<file path="config.mk">
export PLATFORM = ihp-sg13g2
export DESIGN_NAME = bus_arbiter
export DESIGN_NICKNAME = d
export VERILOG_FILES = /design/src/rtl/bus_defs.sv /design/src/rtl/rr_arb2.sv /design/src/rtl/bus_arbiter.sv
export SDC_FILE = /design/constraint.sdc
export NUM_CORES = 1
export LEC_CHECK = 0
export ABC_AREA = 1
export BUFFER_PORTS_ARGS = -buffer_cell sg13g2_buf_4
export CORE_MARGIN = 24
export CORE_UTILIZATION = 48
export DETAILED_ROUTE_END_ITERATION = 10
export PLACE_DENSITY_LB_ADDON = 0.2
export SYNTH_ARGS = -nofsm -noshare
export SYNTH_HDL_FRONTEND = slang
export SYNTH_HIERARCHICAL = 1
export SYNTH_SLANG_ARGS = --single-unit
</file>
<file path="constraint.sdc">
create_clock -name clk -period 1.2 [get_ports clk]
set_input_delay 0.3 -clock clk [delete_from_list [all_inputs] [get_ports clk]]
set_output_delay 0.3 -clock clk [all_outputs]
set_load 0.05 [all_outputs]
</file>
<file path="src/rtl/bus_defs.sv">
// Shared bus definitions.
// Holds the arbiter state encoding and the shared data/address width so that
// every block attached to the shared bus (arbiter, address decoders) agrees on them.
package bus_defs;

    // Width of the shared address and data buses.
    localparam int BUS_W = 16;

    // Arbiter states: IDLE waits for a request, BUSY owns the shared bus.
    typedef enum logic {
        IDLE = 1'b0,
        BUSY = 1'b1
    } state_t;

endpackage

</file>
<file path="src/rtl/rr_arb2.sv">
// Two-way round-robin selector (purely combinational).
// Ports:
//   req   [1:0]  request vector, bit i set when master i is requesting
//   last         index of the master granted most recently
//   grant        index of the selected master (meaningful only when req != 0)
module rr_arb2 (
    input  logic [1:0] req,
    input  logic       last,
    output logic       grant
);

    always_comb begin
        grant = 1'b0;
        if (req == 2'b11) begin
            // Contention: the master that did not win last time goes first.
            grant = ~last;
        end else if (req[1]) begin
            grant = 1'b1;
        end
    end

endmodule

</file>
<file path="src/rtl/bus_arbiter.sv">
// Two-master shared-bus arbiter with timeout.
// A request is latched in IDLE, driven onto the shared bus for every BUSY
// cycle, and completed either by s_ready (normal) or by the wait counter
// reaching TIMEOUT-1 (abort: ready + error, rdata = ERR_DATA).
// Ports:
//   clk, reset                 clock and synchronous active-high reset
//   mN_read/write/address/wdata  master N request (held until mN_ready)
//   mN_rdata/ready/error       master N response (one-cycle pulse)
//   s_read/write/address/wdata shared-bus request
//   s_rdata/s_ready            shared-bus response
module bus_arbiter
    import bus_defs::*;
#(
    parameter int              TIMEOUT  = 16,
    parameter logic [BUS_W-1:0] ERR_DATA = 16'hffff
) (
    input  logic             clk,
    input  logic             reset,
    input  logic             m0_read,
    input  logic             m0_write,
    input  logic [BUS_W-1:0] m0_address,
    input  logic [BUS_W-1:0] m0_wdata,
    output logic [BUS_W-1:0] m0_rdata,
    output logic             m0_ready,
    output logic             m0_error,
    input  logic             m1_read,
    input  logic             m1_write,
    input  logic [BUS_W-1:0] m1_address,
    input  logic [BUS_W-1:0] m1_wdata,
    output logic [BUS_W-1:0] m1_rdata,
    output logic             m1_ready,
    output logic             m1_error,
    output logic             s_read,
    output logic             s_write,
    output logic [BUS_W-1:0] s_address,
    output logic [BUS_W-1:0] s_wdata,
    input  logic [BUS_W-1:0] s_rdata,
    input  logic             s_ready
);

    localparam int               CW       = $clog2(TIMEOUT) + 1;
    localparam logic [CW-1:0]    CNT_LAST = CW'(TIMEOUT - 1);

    state_t           state_reg, state_next;
    logic [CW-1:0]    cnt_reg, cnt_next;
    logic             owner_reg, owner_next;
    logic             last_reg, last_next;
    logic             lat_read_reg, lat_read_next;
    logic             lat_write_reg, lat_write_next;
    logic [BUS_W-1:0] lat_addr_reg, lat_addr_next;
    logic [BUS_W-1:0] lat_wdata_reg, lat_wdata_next;

    logic [1:0]       req;
    logic             grant;
    logic             done;
    logic             abort;
    logic             bus_on;
    logic [BUS_W-1:0] resp_data;

    assign req = {m1_read | m1_write, m0_read | m0_write};

    rr_arb2 u_rr_arb2 (
        .req   (req),
        .last  (last_reg),
        .grant (grant)
    );

    always_ff @(posedge clk) begin
        if (reset) begin
            state_reg     <= IDLE;
            cnt_reg       <= '0;
            owner_reg     <= 1'b0;
            last_reg      <= 1'b1;
            lat_read_reg  <= 1'b0;
            lat_write_reg <= 1'b0;
            lat_addr_reg  <= '0;
            lat_wdata_reg <= '0;
        end else begin
            state_reg     <= state_next;
            cnt_reg       <= cnt_next;
            owner_reg     <= owner_next;
            last_reg      <= last_next;
            lat_read_reg  <= lat_read_next;
            lat_write_reg <= lat_write_next;
            lat_addr_reg  <= lat_addr_next;
            lat_wdata_reg <= lat_wdata_next;
        end
    end

    always_comb begin
        state_next     = state_reg;
        cnt_next       = cnt_reg;
        owner_next     = owner_reg;
        last_next      = last_reg;
        lat_read_next  = lat_read_reg;
        lat_write_next = lat_write_reg;
        lat_addr_next  = lat_addr_reg;
        lat_wdata_next = lat_wdata_reg;
        done           = 1'b0;
        abort          = 1'b0;
        case (state_reg)
            IDLE: begin
                if (req != 2'b00) begin
                    state_next     = BUSY;
                    owner_next     = grant;
                    cnt_next       = '0;
                    lat_write_next = grant ? m1_write : m0_write;
                    // Write wins when both strobes are raised together.
                    lat_read_next  = grant ? (m1_read & ~m1_write) : (m0_read & ~m0_write);
                    lat_addr_next  = grant ? m1_address : m0_address;
                    lat_wdata_next = grant ? m1_wdata : m0_wdata;
                end
            end
            BUSY: begin
                if (s_ready) begin
                    // s_ready takes priority, even on the final timeout cycle.
                    done       = 1'b1;
                    state_next = IDLE;
                    last_next  = owner_reg;
                end else if (cnt_reg == CNT_LAST) begin
                    done       = 1'b1;
                    abort      = 1'b1;
                    state_next = IDLE;
                    last_next  = owner_reg;
                end else begin
                    cnt_next = cnt_reg + 1'b1;
                end
            end
            default: state_next = IDLE;
        endcase
    end

    // Every output is forced low while reset is asserted, so a reset that
    // lands in BUSY never leaks a completion pulse.
    assign bus_on    = (state_reg == BUSY) && !reset;
    assign s_read    = bus_on & lat_read_reg;
    assign s_write   = bus_on & lat_write_reg;
    assign s_address = bus_on ? lat_addr_reg : '0;
    assign s_wdata   = bus_on ? lat_wdata_reg : '0;
    assign resp_data = abort ? ERR_DATA : s_rdata;

    logic [1:0]       rdy_vec;
    logic [1:0]       err_vec;
    logic [BUS_W-1:0] rdata_vec [2];

    generate
        for (genvar gi = 0; gi < 2; gi++) begin : g_resp
            logic hit;
            assign hit           = done && !reset && (owner_reg == gi[0]);
            assign rdy_vec[gi]   = hit;
            assign err_vec[gi]   = hit & abort;
            assign rdata_vec[gi] = hit ? resp_data : '0;
        end
    endgenerate

    assign m0_ready = rdy_vec[0];
    assign m0_error = err_vec[0];
    assign m0_rdata = rdata_vec[0];
    assign m1_ready = rdy_vec[1];
    assign m1_error = err_vec[1];
    assign m1_rdata = rdata_vec[1];

endmodule

</file>
==> run metrics, run 1 <==
Yosys Warn Count=4; peak supply drop=slightly above 0.004 V; core box area=between 9000 and 10000 um^2; slack of the critical path=-0.608 ns; clk root buf=buf_4; CP Data Arrival Time=~1.5 ns; pwr dens=~410 nW/um^2; post-route antenna net violation count=0; grt ovf=0; peak per-stage delay on the critical path=roughly 0.2 ns; Worst Hold Slack=roughly 0.28 ns; Die Y=149 um; die width=~150 um; unrepaired setup endpoints after global routing=yes; clock share of power=0.184; critical path's slowest cell=dfrbpq_2; Mapped Area=4890 um^2; Residual DRC=0; Vias/cell=between 7 and 8; nets=just over 700; area post-placement=approximately 8200 um^2; final slew viol count=0; vias=4449; Min-Delay Path Depth=3; initial antenna violation count=0; vias in the first global route=approximately 3800; sequential cell area fraction in the yosys report=0.420; Wirelength per Cell=roughly 43 um; hold_buf cts=0; CTS tree=built; Design Power=0.00392 W; Final period util=1.51; reg2reg end=last_reg$_SDFFE_PP1P_; Worst-Margin Slew=about 0.21 ns; dominant cells by area after synthesis=dfrbpq_1, a21oi_1, nor2b_1; drt pass-1 iters=5; Die ar.=22200 um^2; DP HPWL=about 13000 um; Max clock buf depth=2; Req. time, crit path=roughly 0.9 ns; Post-Route WL=27000 um; CP Cell Sequence=nand2_2, nor2b_2, buf_1, inv_1, nor2b_2, nand3_1, buf_8, buf_8, a21oi_2, buf_8; fin area=9540 um^2; Max Cap Viol=0; Top FF cell, synth=dfrbpq_1; Most common cell on crit path=buf_8; share of the synthesized area in the top cell type=0.420; Peak Freq=about 550 MHz; gr usage total=0.136; Int Power=approximately 0.0029 W; Tmin final=between 1.5 and 2 ns; Post-Syn Area per Cell=between 10 and 15 um^2; Rows=26; first-pass GRT wire length=31800 um; crit start category=flip-flop; Critical path origin=cnt_reg[1]$_SDFFE_PP0P_; GPL Wtd Cong=a little under 0.6; Post-Syn Instances=roughly 350; Initial Util=0.494; n_diodes=0; max-fanout violation count=0; # clock sinks=42; worst hold path type=primary input to flip-flop; critical path peak fanout=7; r2r worst-path depth=18; utilization after layout=0.963; status=complete, but fails checks; Routed Metal4 length=~5400 um; Leak Pwr=approximately 180 nW; Clock Skews=~0.011 ns; violated checks=negative setup slack; Post-synth top cells=a21oi_1, nor2b_1, dfrbpq_1; critical path class=flip-flop to primary output; Fill cells=131; Combinational Power Share=0.279; WL Metal3=around 9000 um; FF+latch count, synth=42; Setup Viol. Count Final=83; sw frac=0.268; CTS buffer count=9; share of layout cells above drive strength 1=0.483; wire length on Metal2=roughly 13000 um; synthesis-to-finish area growth=94.9%; Iter 0 DRT Violations=roughly 750; multi-input combinational cell area=2590 um^2; pin count of the biggest net entering global routing=9; slew margin rel.=0.915; Net Switching=around 0.0010 W; IO Pins=approximately 160; Port Buf Inserts=between 150 and 200; most common cell in the synthesized netlist=a21oi_1; tapcell count=0; Setup crit end kind=primary output; clk slew on worst S/H paths=~0.05 ns; Final TNS setup=-26.29 ns; Reg area=approximately 2100 um^2; H-tree depth=3; FF-to-FF Start=cnt_reg[1]$_SDFFE_PP0P_; final hold vios=0; leading area contributor after synthesis=dfrbpq_1; Critical Path Sink=m0_rdata[12]; Flop pwr share=0.537; synth unique cells=24; later-pin clock latency in the skew report=0.24 ns; r2r setup slk=-0.51 ns
==> layer usage <==
layer	part of all wire	vias to the layer above	track usage
Metal5	0.0031	-	0
Metal4	0.20	30	0.0392
Metal3	0.33	555	0.158
Metal2	0.46	2140	0.377
Metal1	-	1724	-
==> how the worst min path moves through the flow <==
| stage | slack [ns] | end | from |
|---|---|---|---|
| floorplan | 0.28 | cnt_reg[4]$_SDFFE_PP0P_ | cnt_reg[4]$_SDFFE_PP0P_ |
| global placement | 0.29 | cnt_reg[4]$_SDFFE_PP0P_ | cnt_reg[4]$_SDFFE_PP0P_ |
| detailed placement | 0.30 | lat_write_reg$_SDFFE_PP0P_ | lat_write_reg$_SDFFE_PP0P_ |
| CTS | 0.27 | lat_wdata_reg[0]$_SDFFE_PP0P_ | m1_wdata[0] |
| global route | 0.28 | lat_addr_reg[13]$_SDFFE_PP0P_ | m1_address[13] |
| finish | 0.28 | lat_addr_reg[13]$_SDFFE_PP0P_ | m1_address[13] |
==> worst max-delay path, delay by kind of cell (launching register included) <==
| kind | cells | cell delay, ns |
|---|---|---|
| buffers and inverters | 5 | 0.53 |
| AO/OA/AOI/OAI | 1 | 0.13 |
| flip-flops | 1 | 0.20 |
| AND/OR/NAND/NOR | 4 | 0.40 |
==> through the flow <==
step / worst slack [ns] / instances
2_1_floorplan: -0.0886 / 395
3_3_place_gp: -0.121 / 593
3_5_place_dp: -0.175 / 593
4_1_cts: -0.310 / 627
5_1_grt: -0.634 / 631
6_report: -0.608 / 631
==> repair_timing <==
item,in CTS,in global routing
pin swaps,33,5
resized for setup,96,24
setup buffers,19,5
endpoints found under the setup margin,70,104
==> final cells by class <==
type,instances,area share
tie,42,0.0320
sequential,42,0.216
clock inverter,6,0.00342
inverter,31,0.0194
clock buffer,9,0.0137
timing repair buffer,251,0.443
multi-input combinational,250,0.272
==> kinds of logic after synthesis <==
family / after synthesis / synth area share
AO/OA/AOI/OAI: 140 / 0.279
AND/OR/NAND/NOR: 109 / 0.201
buffers and inverters: 61 / 0.0957
flip-flops: 42 / 0.420
XOR/XNOR: 1 / 0.00297
other: 1 / 0.00148
==> layout by cell type, fill, tap and decap left out, drive strengths merged <==
master and n:
buf 260, tiehi 42, dfrbpq 42, nor2 11, o21ai 35, nor3 3, inv 37, a22oi 1
nand3b 1, nand4 2, nand2 12, nand2b 1, nor2b 68, xnor2 1, a21oi 104, nand3 11
==> power groups by stage <==
stage | Sequential [W] | Clock, W | Combinational [W]
floorplan | 0.00209 | 0 | 0.000456
global placement | 0.00210 | 0 | 0.000791
detailed placement | 0.00211 | 0 | 0.000815
CTS | 0.00209 | 0.000633 | 0.000936
global route | 0.00211 | 0.000753 | 0.00114
finish | 0.00210 | 0.000722 | 0.00109
(Power assumes the default switching activity.)
==> inputs of run 2 (changes only) <==
--- a/config.mk
+++ b/config.mk
@@ -7,8 +7,10 @@
 export LEC_CHECK = 0
 export ABC_AREA = 1
 export BUFFER_PORTS_ARGS = -buffer_cell sg13g2_buf_4
+export CELL_PAD_IN_SITES_DETAIL_PLACEMENT = 1
+export CELL_PAD_IN_SITES_GLOBAL_PLACEMENT = 1
 export CORE_MARGIN = 24
-export CORE_UTILIZATION = 48
+export CORE_UTILIZATION = 35
 export DETAILED_ROUTE_END_ITERATION = 10
 export PLACE_DENSITY_LB_ADDON = 0.2
 export SYNTH_ARGS = -nofsm -noshare
==> run metrics, run 2 (same netlist as run 1, synthesis figures left out) <==
status=complete, but fails checks; violated checks=negative setup slack; later-pin clock latency in the skew report=0.24 ns (about the same); wire length on Metal2=12500 um (-0.21%); core box area=13400 um^2 (+35%); clk slew on worst S/H paths=0.06 ns (about the same); CP Data Arrival Time=1.50 ns (about the same); clk root buf=buf_4; CTS buffer count=9 (unchanged); synthesis-to-finish area growth=91.9%; multi-input combinational cell area=2580 um^2 (-0.42%); pre-CTS setup slack=-0.183 ns (-0.00820 ns); Port Buf Inserts=156 (unchanged); pin count of the biggest net entering global routing=9 (unchanged); slew margin rel.=0.929 (+0.0147); Initial Util=0.365 (-0.129); commonest cells after routing, fill and taps aside=buf_4, buf_8, a21oi_1; Leak Pwr=293 nW (+61%); Worst-Margin Slew=0.177 ns (-0.0368 ns); Peak Freq=554 MHz (+0.18%); Die ar.=27600 um^2 (+25%); vias=3361 (-24%); critical path class=flip-flop to primary output; drt pass-1 iters=4 (-1); IO Pins=157 (unchanged); slack of the critical path=-0.605 ns (+0.00333 ns); GPL Wtd Cong=0.562 (-4.6%); Fill cells=843 (+540%); vias in the first global route=3647 (-4.8%); Die Y=166 um (+12%); tapcell count=0 (unchanged); n_diodes=0 (unchanged); gr usage total=0.0953 (-0.0405); share of layout cells above drive strength 1=0.481 (-0.00200); # clock sinks=42 (unchanged); unrepaired setup endpoints after global routing=yes; utilization after layout=0.701 (-0.261); final hold vios=0 (unchanged); Wirelength per Cell=32.6 um (-24%); pwr dens=396 nW/um^2 (-3.6%); DP HPWL=14000 um (+4.5%); final slew viol count=0 (unchanged); Req. time, crit path=0.90 ns (about the same); nets=700 (-2.0%); Setup crit end kind=primary output; first-pass GRT wire length=29400 um (-7.7%); H-tree depth=3 (unchanged); Tmin final=1.80 ns (-0.00333 ns); Post-Route WL=20100 um (-26%); crit start category=flip-flop; post-route antenna net violation count=0 (unchanged); initial antenna violation count=0 (unchanged); Routed Metal4 length=628 um (-88%); Final period util=1.50 (-0.00277); Worst Hold Slack=0.278 ns (-0.00382 ns); hold_buf cts=0 (unchanged); Vias/cell=5.45 (-23%); Rows=30 (+15%); Clock Skews=0.0127 ns (+0.00201 ns); Max Cap Viol=0 (unchanged); Final TNS setup=-28.39 ns (-2.10 ns); Reg area=2060 um^2 (about the same); commonest non-fill, non-tap cell in the layout=buf_4; worst hold path type=primary input to flip-flop; grt ovf=0 (unchanged); Iter 0 DRT Violations=165 (-78%); peak supply drop=0.00966 V (+140%); critical path peak fanout=7 (unchanged); max-fanout violation count=0 (unchanged); Max clock buf depth=2 (unchanged); WL Metal3=6930 um (-23%); CTS tree=built; die width=166 um (+12%); Setup Viol. Count Final=70 (-16%); Residual DRC=0 (unchanged)
## run 2: changes by cell type in the layout (fill, tap and decap cells not counted), sizes merged
cell and change:
buf -14
## run 2: worst max-delay path, stage by stage (launching register included)
cell	delay, ns
dfrbpq_2	0.20
nand2_2	0.06
nor2b_2	0.09
nand3_1	0.19
nand2b_2	0.11
nand3_1	0.16
buf_2	0.14
buf_8	0.09
a21oi_2	0.09
buf_8	0.12
## run 2: worst paths after layout
check | from | end | slack [ns] | depth (start not counted)
worst max-delay path | cnt_reg[0]$_SDFFE_PP0P_ | m0_rdata[5] | -0.60 | 9
worst min-delay path | m1_wdata[0] | lat_wdata_reg[0]$_SDFFE_PP0P_ | 0.28 | 3
worst max register to register | cnt_reg[0]$_SDFFE_PP0P_ | cnt_reg[1]$_SDFFE_PP0P_ | 0.04 | 8
worst min register to register | lat_write_reg$_SDFFE_PP0P_ | lat_write_reg$_SDFFE_PP0P_ | 0.33 | 2
## run 2: where the power goes
group	switching, W	internal (W)
clock network	0.000377	0.000292
registers	0.0000468	0.00204
logic	0.000453	0.000512
total	0.000877	0.00284
## run 2: routing by layer
| metal | share of wire | track usage |
|---|---|---|
| Metal5 | 0.00010 | 0 |
| Metal4 | 0.031 | 0.00574 |
| Metal3 | 0.34 | 0.117 |
| Metal2 | 0.62 | 0.277 |
## run 2: through the flow
step / power (W) / instance area, um^2 / cells
finish: 0.00372 / 9390 / 617
CTS: 0.00367 / 9310 / 614
floorplan: 0.00255 / 5470 / 395
detailed placement: 0.00292 / 8120 / 589
global route: 0.00387 / 9390 / 617
global placement: 0.00290 / 8120 / 589
## run 2: layout make-up
class	instances	area share
Timing Repair Buffer	237	0.435
Multi-Input combinational cell	250	0.275
Sequential cell	42	0.219
Tie cell	42	0.0325
Inverter	31	0.0207
Clock buffer	9	0.0139
Clock inverter	6	0.00348
## run 2: timing repair
item / 4_1_cts / 5_1_grt
resized for setup: 107 / 12
endpoints found under the setup margin: 70 / 99
endpoints found under the hold margin: 0 / 0
setup buffers: 10 / 4
pin swaps: 30 / 3
cloned: 0 / 0
==> inputs of run 3 (changes only) <==
--- a/config.mk
+++ b/config.mk
@@ -10,10 +10,10 @@
 export CELL_PAD_IN_SITES_DETAIL_PLACEMENT = 1
 export CELL_PAD_IN_SITES_GLOBAL_PLACEMENT = 1
 export CORE_MARGIN = 24
-export CORE_UTILIZATION = 35
+export CORE_UTILIZATION = 34
 export DETAILED_ROUTE_END_ITERATION = 10
 export PLACE_DENSITY_LB_ADDON = 0.2
+export RECOVER_POWER = 50
 export SYNTH_ARGS = -nofsm -noshare
 export SYNTH_HDL_FRONTEND = slang
-export SYNTH_HIERARCHICAL = 1
 export SYNTH_SLANG_ARGS = --single-unit
==> run metrics, run 3 <==
slew margin rel.=0.919 (-0.0103); final slew viol count=0 (unchanged); Top FF cell, synth=dfrbpq_1; pre-CTS setup slack=-0.176 ns (+0.00688 ns); commonest non-fill, non-tap cell in the layout=buf_4; Combinational Power Share=0.266 (+0.006); dpl cells=594 (+0.85%); Net Switching=0.000886 W (+1.0%); violated checks=negative setup slack; synthesis-to-finish area growth=94.8%; die width=167 um (+0.64%); Initial Util=0.358 (-0.00698); Max clock buf depth=2 (unchanged); nets=714 (+2.0%); crit start category=flip-flop; Final period util=1.40 (-0.106); GPL Wtd Cong=0.542 (-3.5%); clock share of power=0.175 (-0.005); synth unique cells=25 (+4.2%); Post-synth top cells=a21oi_1, nand2_1, dfrbpq_1; Setup crit end kind=primary output; Peak Freq=596 MHz (+7.6%); tapcell count=0 (unchanged); Worst-Margin Slew=0.203 ns (+0.0259 ns); sw frac=0.237 (+0.000960); Post-Syn Instances=355 (+0.28%); dominant cells by area after synthesis=dfrbpq_1, a21oi_1, nand2_1; r2r worst-path depth=8 (unchanged); endpoint with the worst hold slack=lat_wdata_reg[9]$_SDFFE_PP0P_; reg2reg end=lat_addr_reg[14]$_SDFFE_PP0P_; Vias/cell=5.51 (+1.1%); peak supply drop=0.00852 V (-12%); commonest cells after routing, fill and taps aside=buf_4, buf_8, a21oi_1; Min-Delay Path Depth=3 (unchanged); later-pin clock latency in the skew report=0.23 ns (about the same); Final TNS setup=-22.91 ns (+5.48 ns); H-tree depth=3 (unchanged); post-route non-filler standard cell count=631 (+2.3%); pwr dens=397 nW/um^2 (+0.22%); critical path peak fanout=7 (unchanged); slack of the critical path=-0.478 ns (+0.127 ns); hold path startpoint=m0_wdata[9]; vias in the first global route=3514 (-3.6%); Tmin final=1.68 ns (-0.127 ns); most common cell in the synthesized netlist=a21oi_1; n_diodes=0 (unchanged); IO Pins=157 (unchanged); FF-to-FF Start=state_reg$_SDFF_PP0_; unrepaired setup endpoints after global routing=yes; worst hold path type=primary input to flip-flop; # clock sinks=42 (unchanged); Die ar.=28000 um^2 (+1.3%); core box area=13500 um^2 (+0.81%); Leak Pwr=292 nW (-0.34%); initial antenna violation count=0 (unchanged); share of layout cells above drive strength 1=0.471 (-0.0107); drt pass-1 iters=4 (unchanged); FF+latch count, synth=42 (unchanged); Max Cap Viol=0 (unchanged); sequential cell area fraction in the yosys report=0.425 (+0.00473); max-fanout violation count=0 (unchanged); Post-Syn Area per Cell=13.6 um^2 (-1.4%); CTS buffer count=9 (unchanged); DP HPWL=14300 um (+2.5%); status=complete, but fails checks; Setup Viol. Count Final=73 (+4.3%); share of the synthesized area in the top cell type=0.425 (+0.00473); post-route antenna net violation count=0 (unchanged); Wirelength per Cell=32.0 um (-1.7%); Yosys Warn Count=1 (-3); Mapped Area=4840 um^2 (-1.1%); vias=3476 (+3.4%); Residual DRC=0 (unchanged); Flop pwr share=0.558 (-0.002); leading area contributor after synthesis=dfrbpq_1; final hold vios=0 (unchanged); Post-Route WL=20200 um (+0.51%); Rows=30 (unchanged); first-pass GRT wire length=26500 um (-9.9%); Die Y=167 um (+0.64%); CP Data Arrival Time=1.38 ns (-0.12 ns); gr usage total=0.0842 (-0.0111); CTS tree=built; Clock Skews=0.00579 ns (-0.00687 ns); r2r setup slk=-0.01 ns (-0.05 ns); pin count of the biggest net entering global routing=9 (unchanged); grt ovf=0 (unchanged); Iter 0 DRT Violations=186 (+13%); clk root buf=buf_4; Int Power=0.00286 W (+0.46%); clk slew on worst S/H paths=0.05 ns (about the same); critical path class=flip-flop to primary output; Req. time, crit path=0.90 ns (about the same); Port Buf Inserts=156 (unchanged)
## run 3: cell types whose count changed after synthesis, moves of 2 or more
cell / change
nor2_1: -2
nor2b_1: -32
a21oi_1: +2
buf_1: -5
buf_2: +5
inv_1: -3
nand2_1: +39
## run 3: final cells by class
class / instances / area (um^2)
inverter: 29 / 180
clock buffer: 9 / 131
clock inverter: 6 / 32.7
fill: 873 / 4070
tie: 42 / 305
multi-input combinational: 254 / 2550
sequential: 42 / 2060
timing repair buffer: 249 / 4170
## run 3: worst max path at each step
stage / cells past startpoint / end / from
floorplan: 8 / m0_rdata[10] / cnt_reg[1]$_SDFFE_PP0P_
detailed placement: 9 / m0_rdata[4] / cnt_reg[1]$_SDFFE_PP0P_
global route: 10 / m0_rdata[7] / cnt_reg[1]$_SDFFE_PP0P_
CTS: 9 / m0_rdata[4] / cnt_reg[0]$_SDFFE_PP0P_
global placement: 7 / m1_rdata[14] / s_ready
finish: 9 / m0_rdata[7] / cnt_reg[1]$_SDFFE_PP0P_
## run 3: metrics by stage
step	hold WS, ns	total power [W]	utilization	instance area, um^2
final	0.247	0.00374	0.698	9430
after global routing	0.219	0.00391	0.698	9430
after CTS	0.231	0.00364	0.645	8710
after detailed placement	0.298	0.00297	0.606	8180
after global placement	0.295	0.00294	0.606	8180
after floorplan	0.278	0.00255	-	5470
## run 3: what timing repair did
action,CTS,global route
pin swaps,2,14
resized for setup,32,72
setup endpoints to repair,70,76
hold buffers,0,0
setup buffers,12,18
## run 3: logic make-up after synthesis
logic type / share of synthesized area
flip-flops: 0.425
AND/OR/NAND/NOR: 0.198
XOR/XNOR: 0.00300
buffers and inverters: 0.0937
AO/OA/AOI/OAI: 0.279
other: 0.00150
## run 3: per-layer routing
layer / track usage / vias up / wire (um)
Metal1: - / 1729 / -
Metal3: 0.118 / 107 / 7240
Metal2: 0.232 / 1636 / 12100
Metal5: 0 / - / 29
Metal4: 0 / 4 / 844
## run 3: critical path, stage by stage (launching register included)
cell and delay (ns):
dfrbpq_2 0.20, nand2_2 0.07, nor2b_2 0.09, nand3_1 0.14, nand2b_2 0.08, nand3b_1 0.13
buf_4 0.14, buf_8 0.10, a21oi_2 0.10, buf_8 0.11
## run 3: power by group through the flow
stage	clock network [W]	logic, W	registers (W)
after floorplan	0	0.000459	0.00210
after global routing	0.000744	0.00107	0.00210
final	0.000656	0.000996	0.00209
after CTS	0.000671	0.000885	0.00208
after global placement	0	0.000835	0.00210
after detailed placement	0	0.000859	0.00211
